<file path="config.mk">
export PLATFORM = ihp-sg13g2
export DESIGN_NAME = vec_len_sq_feeder
export DESIGN_NICKNAME = d
export VERILOG_FILES = /design/src/rtl/vec_len_sq_feeder.sv
export SDC_FILE = /design/constraint.sdc
export NUM_CORES = 1
export LEC_CHECK = 0
export ABC_AREA = 1
export BUFFER_PORTS_ARGS = -buffer_cell sg13g2_buf_2
export CAP_MARGIN = 0
export CORE_MARGIN = 20
export CORE_UTILIZATION = 60
export DETAILED_ROUTE_END_ITERATION = 6
export PLACE_DENSITY = 0.78
export SLEW_MARGIN = 20
export SYNTH_ARGS = -nofsm -noshare
export SYNTH_HDL_FRONTEND = slang
export SYNTH_SLANG_ARGS = --single-unit
</file>
<file path="constraint.sdc">
create_clock -name clk -period 6.5 [get_ports clk]
set_clock_uncertainty 0.05 [all_clocks]
set_input_delay 0.65 -clock clk [delete_from_list [all_inputs] [get_ports clk]]
set_output_delay 0.65 -clock clk [all_outputs]
set_load 0.02 [all_outputs]
</file>
<file path="src/rtl/vec_len_sq_feeder.sv">
// Squares and sums a signed (dx, dy) move vector with a serial shift-add multiplier, then hands the sum to the sqrt unit.
// Latency: 2*COORD_BITS enabled cycles to the sqrt_trigger, then one DONE cycle; each clk_en=0 cycle adds one cycle.
// Backpressure: holds in WAIT_RDY with num_out stable until sqrt_rdy; trigger is ignored whenever rdy=0.
module vec_len_sq_feeder #(
  parameter int COORD_BITS = 8
) (
  input  logic                         clk,
  input  logic                         reset,
  input  logic                         clk_en,
  input  logic signed [COORD_BITS-1:0] dx,
  input  logic signed [COORD_BITS-1:0] dy,
  input  logic                         trigger,
  input  logic                         sqrt_rdy,
  output logic [2*COORD_BITS-1:0]      num_out,
  output logic                         sqrt_trigger,
  output logic                         rdy,
  output logic                         done
);

  localparam int SW = 2 * COORD_BITS;
  localparam int CW = (COORD_BITS > 1) ? $clog2(COORD_BITS) : 1;

  typedef enum logic [2:0] {IDLE, SQ_X, SQ_Y, WAIT_RDY, DONE} state_t;

  state_t                state, state_nxt;
  logic [COORD_BITS-1:0] mag_x, mag_y, op;
  logic [SW-1:0]         acc, addend, sum;
  logic [CW-1:0]         cnt;
  logic                  last_bit;

  // -2^(C-1) negates to itself, which read as unsigned is exactly 2^(C-1).
  function automatic logic [COORD_BITS-1:0] abs_mag(input logic signed [COORD_BITS-1:0] v);
    return v[COORD_BITS-1] ? $unsigned(-v) : $unsigned(v);
  endfunction

  always_comb begin
    op       = (state == SQ_Y) ? mag_y : mag_x;
    addend   = op[cnt] ? (SW'(op) << cnt) : '0;
    sum      = acc + addend;
    last_bit = (cnt == CW'(COORD_BITS - 1));
  end

  always_comb begin
    state_nxt    = state;
    rdy          = (state == IDLE);
    done         = (state == DONE);
    sqrt_trigger = (state == WAIT_RDY) && sqrt_rdy && clk_en;
    case (state)
      IDLE:     if (trigger)  state_nxt = SQ_X;
      SQ_X:     if (last_bit) state_nxt = SQ_Y;
      SQ_Y:     if (last_bit) state_nxt = WAIT_RDY;
      WAIT_RDY: if (sqrt_rdy) state_nxt = DONE;
      DONE:                   state_nxt = IDLE;
      default:                state_nxt = IDLE;
    endcase
  end

  always_ff @(posedge clk) begin
    if (reset) begin
      state   <= IDLE;
      mag_x   <= '0;
      mag_y   <= '0;
      acc     <= '0;
      cnt     <= '0;
      num_out <= '0;
    end else if (clk_en) begin
      state <= state_nxt;
      case (state)
        IDLE: begin
          if (trigger) begin
            mag_x <= abs_mag(dx);
            mag_y <= abs_mag(dy);
            acc   <= '0;
            cnt   <= '0;
          end
        end
        SQ_X, SQ_Y: begin
          acc <= sum;
          cnt <= last_bit ? '0 : cnt + 1'b1;
          if (state == SQ_Y && last_bit) num_out <= sum;
        end
        default: ;
      endcase
    end
  end

endmodule

</file>
==> impl_metrics.ini, run 1 <==
[power]
pwr_density_cell_mw_per_mm2 = 94.6
peakVddDrop_uv = 2210
p_leak_nw = 203
p_total_mw = 0.699

[die]
start_util_pct = 63.9
io_pins = 40
tap_cells = 0
die_x_um = 144
die_h_um = 144
row_count = 26
core_mm2 = 0.0102
die_area_mm2 = 0.0208

[synth]
muxShareOfSynthArea_pct = 0.557
synth_cell_types = 31
synthTopCellsByCount = nand2_1 (82), a21oi_1 (73), dfrbpq_1 (54), inv_1 (53), o21ai_1 (52)
avgSynthCellArea_um2 = 13.2
synth_seq_area_share_pct = 40.6
synth_compound_area_share_pct = 18.6
synth_xor_area_share_pct = 5.35
synth_warnings = 1
synth_comb_area_leader = simple AND/OR/NAND/NOR gates
synthFlopType = dfrbpq_1
yosysTopAreaCellShare_pct = 40.6
netlist_top_cells_area = dfrbpq_1 (41%), a21oi_1 (10%), nand2_1 (9.1%)
synthSimpleGateAreaFrac_pct = 26.9
synth_seq_cells = 54
synth_cells = 494
yosysTopAreaCell = dfrbpq_1
syn-cell-area_mm2 = 0.00651
yosysMostFrequentCell = nand2_1

[drt]
routedWlPerCell_um = 18.6
vias = 3242
firstDrtPassIters = 4
ant_nets = 0
vias_per_cell = 5.38
drc = 0
drt-initial-drc-count = 124
wl_mm = 11.2

[clocking]
ctsHtreeMaxLevel = 3
insertion_delay_ps = 230
cts_resized = 0
cts_tree = built
cts_root_buffer = buf_4
clock_sinks = 54
cts_setup_buffers = 0
clockBufferDepth = 2
numCtsBuffers = 9
cts_hold_buf = 0
path_clk_slew_ps = 50

[global_route]
grt-ovfl-total = 0
grt_pass1_wl_mm = 18.6
antenna_found_initial = 0
grt_pass1_vias = 3199
grt_start_max_net_pins = 9
grt_util_all_layers_pct = 7.50

[sta]
period_needed_ps = 2740
worst_pin_slew_ps = 317
finalSetupViolations = 0
min_period_over_period_pct = 42.1
setup_tns_ps = 0
hold_violations = 0
drv_fanout = 0
slew_violations = 0
rsz0062_at_grt = no
maxSlewHeadroom_pct = 87.4
clock.fmax_mhz = 366
hold_slack_ps = 260
worst_slack_ps = 3760

[critical_path]
critPathKind = flip-flop to flip-flop
cp.required_ps = 6560
crit_top_cell = nand2_2
path_max_fanout = 8
end_kind = flip-flop
crit_path_start_kind = flip-flop
cp_slowest_cell = dfrbpq_1
max_stage_delay_ps = 220
worstPathArrival_ps = 2800

[run]
maxCapViolCount = 0

[hold_path]
hp-class = flip-flop to flip-flop

[place]
place_ws_ps = 3800
portBuffers = 39
gp_congestion = 0.503
dp_hpwl_mm = 9.29

[layout]
final_util_pct = 72.5
nNetsFinal = 624
n_antenna_cell = 0
num-fill-cells = 521
drive_gt1_share_pct = 12.9
synthToLayoutAreaGrowth_pct = 13.5

[outcome]
status = finished clean
final cells by class:
class	count	area, µm²	area share, %
timing repair buffer	68	564	7.64
multi-input combinational	362	3350	45.3
clock buffer	9	131	1.77
inverter	54	296	4.00
tie	54	392	5.31
sequential	54	2650	35.8
clock inverter	2	10.9	0.147
power breakdown:
group	switching (mW)	internal [mW]	total, mW
Combinational	0.0688	0.0366	0.105
Sequential	0.00662	0.465	0.472
Clock	0.0693	0.0520	0.121
Total	0.145	0.554	0.699
routing by layer:
| layer | GRT usage (%) | wire, µm |
|---|---|---|
| Metal5 | 0 | 30 |
| Metal4 | 0 | 391 |
| Metal3 | 11.3 | 4650 |
| Metal2 | 19.8 | 6160 |
critical path, delay by kind of cell, from the launching register on:
kind            cells  cell delay [ps]
simple gates       25             1780
compound gates      4              400
flops               1              220
buf+inv             1              160
path summary, 6_finish.rpt:
kind,to,depth (start not counted),slack (ps),startpoint
max,acc[14],30,3760,state[0]
min,acc[10],2,260,acc[10]
max reg2reg,acc[14],30,3760,state[0]
min reg2reg,acc[10],2,260,acc[10]
logic make-up (layout without fill, tap and decap cells):
kind of cell / count (synthesis) / after routing
and+or+nand+nor: 205 / 205
AOI/OAI and AO/OA: 131 / 131
buffers and inverters: 77 / 133
DFF: 54 / 54
xor gates and xnor gates: 24 / 24
muxes: 2 / 2
other: 1 / 54
per-stage QoR:
stage / area [µm²] / instances
final: 7390 / 603
after global routing: 7390 / 603
after CTS: 7390 / 603
after detailed placement: 7240 / 592
after global placement: 7240 / 592
after floorplan: 6890 / 547
state kept, by name, indices dropped and copies added (netlist names):
register  cells
acc          16
cnt           3
mag_x         8
mag_y         8
num_out      16
state         3
cell usage in the layout (no fill, tap or decap), drive strengths merged:
| cell | count |
|---|---|
| nand2 | 104 |
| buf | 77 |
| a21oi | 75 |
| inv | 56 |
| dfrbpq | 54 |
| tiehi | 54 |
| o21ai | 52 |
| nand3 | 31 |
| nor2 | 28 |
| nand2b | 15 |
| xnor2 | 14 |
| nor2b | 12 |
| xor2 | 10 |
| and2 | 4 |
| nand3b | 4 |
| and3 | 3 |
| nor3 | 3 |
| mux2 | 2 |
| a21o | 2 |
| nand4 | 1 |
| a22oi | 1 |
| a221oi | 1 |
Power figures use the tool's default switching activity.
==> run 2, diff against run 1 <==
ABC_AREA = 0   (was 1)
PLACE_DENSITY = 0.77   (was 0.78)
clock period = 2.57 ns   (was 6.5 ns; I/O delays follow)
==> run 2 against run 1 <==
Compared with the run above:
- the run now ends with negative setup slack unresolved
- setup slack got worse by 4000 ps
- routed wire length increased by 64%
- sequential share of layout area decreased by 9.5 points
- synthesized cell count increased by 23%
- largest power group unchanged
- highest routed layer unchanged
==> impl_metrics.ini, run 2 <==
[outcome]
status = finished with violations
violations = negative setup slack

[synth]
yosysTopAreaCell = dfrbpq_1
synthTopCellsByCount = nor2_1 (73), a21oi_1 (61), nand2_1 (55), dfrbpq_1 (54), o21ai_1 (48)
netlist_top_cells_area = dfrbpq_1 (32%), a21oi_1 (6.6%), nor2_1 (6.4%)
avgSynthCellArea_um2 = 13.7
synth_cell_types = 37
synthFlopType = dfrbpq_1
synth_cells = 608
synth_warnings = 1
yosysMostFrequentCell = nor2_1
yosysTopAreaCellShare_pct = 31.8
syn-cell-area_mm2 = 0.00832
synth_seq_area_share_pct = 31.8
synth_seq_cells = 54

[sta]
clock.fmax_mhz = 352
worst_slack_ps = -272
maxSlewHeadroom_pct = 83.0
finalSetupViolations = 14
period_needed_ps = 2840
rsz0062_at_grt = yes
setup_tns_ps = -2570
worst_pin_slew_ps = 425
slew_violations = 0
min_period_over_period_pct = 111
hold_violations = 0
drv_fanout = 0

[die]
io_pins = 40
start_util_pct = 62.4
core_mm2 = 0.0133
tap_cells = 0
die_x_um = 158
die_area_mm2 = 0.0249
row_count = 30
die_h_um = 158

[global_route]
grt_pass1_vias = 4773
antenna_found_initial = 0
grt_start_max_net_pins = 9
grt_util_all_layers_pct = 10.1
grt_pass1_wl_mm = 29.2
grt-ovfl-total = 0

[hold_path]
hp-class = primary input to flip-flop
min_path_cells = 4
min_from = dx[6]
hold_end = mag_x[7]

[clocking]
clockBufferDepth = 2
clock_sinks = 54
numCtsBuffers = 9
cts_root_buffer = buf_4
ctsHtreeMaxLevel = 3
cts_hold_buf = 0
cts_tree = built
path_clk_slew_ps = 60
insertion_delay_ps = 240

[drt]
drc = 0
drt-initial-drc-count = 325
vias = 4943
wl_mm = 18.5
ant_nets = 0
firstDrtPassIters = 5
routedWlPerCell_um = 22.8
vias_per_cell = 6.10

[critical_path]
end_kind = flip-flop
reg2reg_depth = 17
worstPathArrival_ps = 2920
reg2reg_from = state[0]
r2r_end = acc[13]
cp.required_ps = 2650
critPathKind = flip-flop to flip-flop
path_max_fanout = 5
ff2ff_setup_slack_ps = -270
crit_path_start_kind = flip-flop

[power]
power_frac_seq_pct = 67.8
power_frac_comb_pct = 13.7
swShare_pct = 19.4
p_total_mw = 1.72
pwr_density_cell_mw_per_mm2 = 171
p_leak_nw = 248
peakVddDrop_uv = 2640
p_int_mw = 1.38
p_sw_mw = 0.334
p_clk_share_pct = 18.5

[layout]
synthToLayoutAreaGrowth_pct = 21.0
n_antenna_cell = 0
drive_gt1_share_pct = 13.1
num-fill-cells = 651
largest_registers = acc: 16 flops, num_out: 16 flops
stdcell_count = 810
nNetsFinal = 831
final_util_pct = 75.5
layout_common_cells = buf_1 (119), nor2_1 (69), buf_2 (61)
final_common_cell = buf_1

[place]
gp_congestion = 0.515
portBuffers = 39
placed_cells = 773
dp_hpwl_mm = 14.7

[run]
maxCapViolCount = 0
run 2: cell types whose count changed in the layout (fill, tap and decap cells not counted), sizes merged, moves of 18 or more:
cell | previous run | this run
buf | 77 | 196
inv | 56 | 17
mux2 | 2 | 20
nand2 | 104 | 55
nor2 | 28 | 74
nor3 | 3 | 29
run 2: final cells by class:
type | instances | area, µm² | share of cell area, %
multi-input combinational | 489 | 5240 | 52.0
timing repair buffer | 187 | 1560 | 15.5
clock buffer | 9 | 131 | 1.30
tie | 54 | 392 | 3.89
sequential | 54 | 2650 | 26.3
clock inverter | 2 | 10.9 | 0.108
inverter | 15 | 81.6 | 0.811
run 2: repair_timing:
item | in CTS | in global routing
setup endpoints to repair | 12 | 15
resized for setup | 14 | 24
gates cloned | 0 | 0
setup buffers | 8 | 19
pin swaps | 12 | 40
run 2: cell families (layout without fill, tap and decap cells):
group	after synthesis	count (layout)	share of synthesized area, %
buffers and inverters	64	213	6.67
XOR/XNOR	30	30	5.23
AND/OR/NAND/NOR	279	279	29.5
other	1	54	0.0872
AO/OA/AOI/OAI	151	151	18.3
multiplexers	29	29	8.48
flip-flops	54	54	31.8
run 2: power groups by stage:
stage | logic [mW] | registers, mW | clock network, mW
floorplan | 0.152 | 1.18 | 0
global placement | 0.211 | 1.18 | 0
detailed placement | 0.218 | 1.18 | 0
CTS | 0.223 | 1.16 | 0.328
global route | 0.257 | 1.16 | 0.357
finish | 0.235 | 1.17 | 0.318
run 2: how the worst max path moves through the flow:
stage                  end  cells past startpoint     start
5_1_grt            acc[13]                     17  state[0]
3_3_place_gp   num_out[15]                     15    cnt[1]
6_report           acc[13]                     17  state[0]
3_5_place_dp       acc[15]                     14    cnt[1]
4_1_cts            acc[15]                     18  state[0]
2_1_floorplan      acc[13]                     18  state[1]
run 2: metal layers:
layer	routed length [µm]	up-vias	GRT usage [%]
Metal1	-	2531	-
Metal2	9490	2204	25.7
Metal3	7760	206	15.6
Metal4	1160	2	0.279
Metal5	36	-	0
run 2: metrics by stage:
stage / cell area, µm² / setup slack [ps] / hold slack [ps]
4_1_cts: 9800 / -113 / 175
6_report: 10100 / -272 / 190
3_3_place_gp: 9530 / -36.2 / 232
3_5_place_dp: 9530 / -152 / 236
5_1_grt: 10100 / -417 / 185
2_1_floorplan: 8720 / 4.66 / 242
run 2: worst max-delay path, cell delays in order (launching register included):
cell and delay [ps]:
dfrbpq_2 190, nand2b_2 130, nor2_2 90, buf_2 90
mux4_1 180, a221oi_1 190, buf_1 120, nor3_1 40
or2_1 130, a221oi_1 280, nand4_1 220, a22oi_1 170
buf_1 110, o21ai_1 110, o21ai_1 130, xor2_1 180
mux2_1 190, a21o_1 100
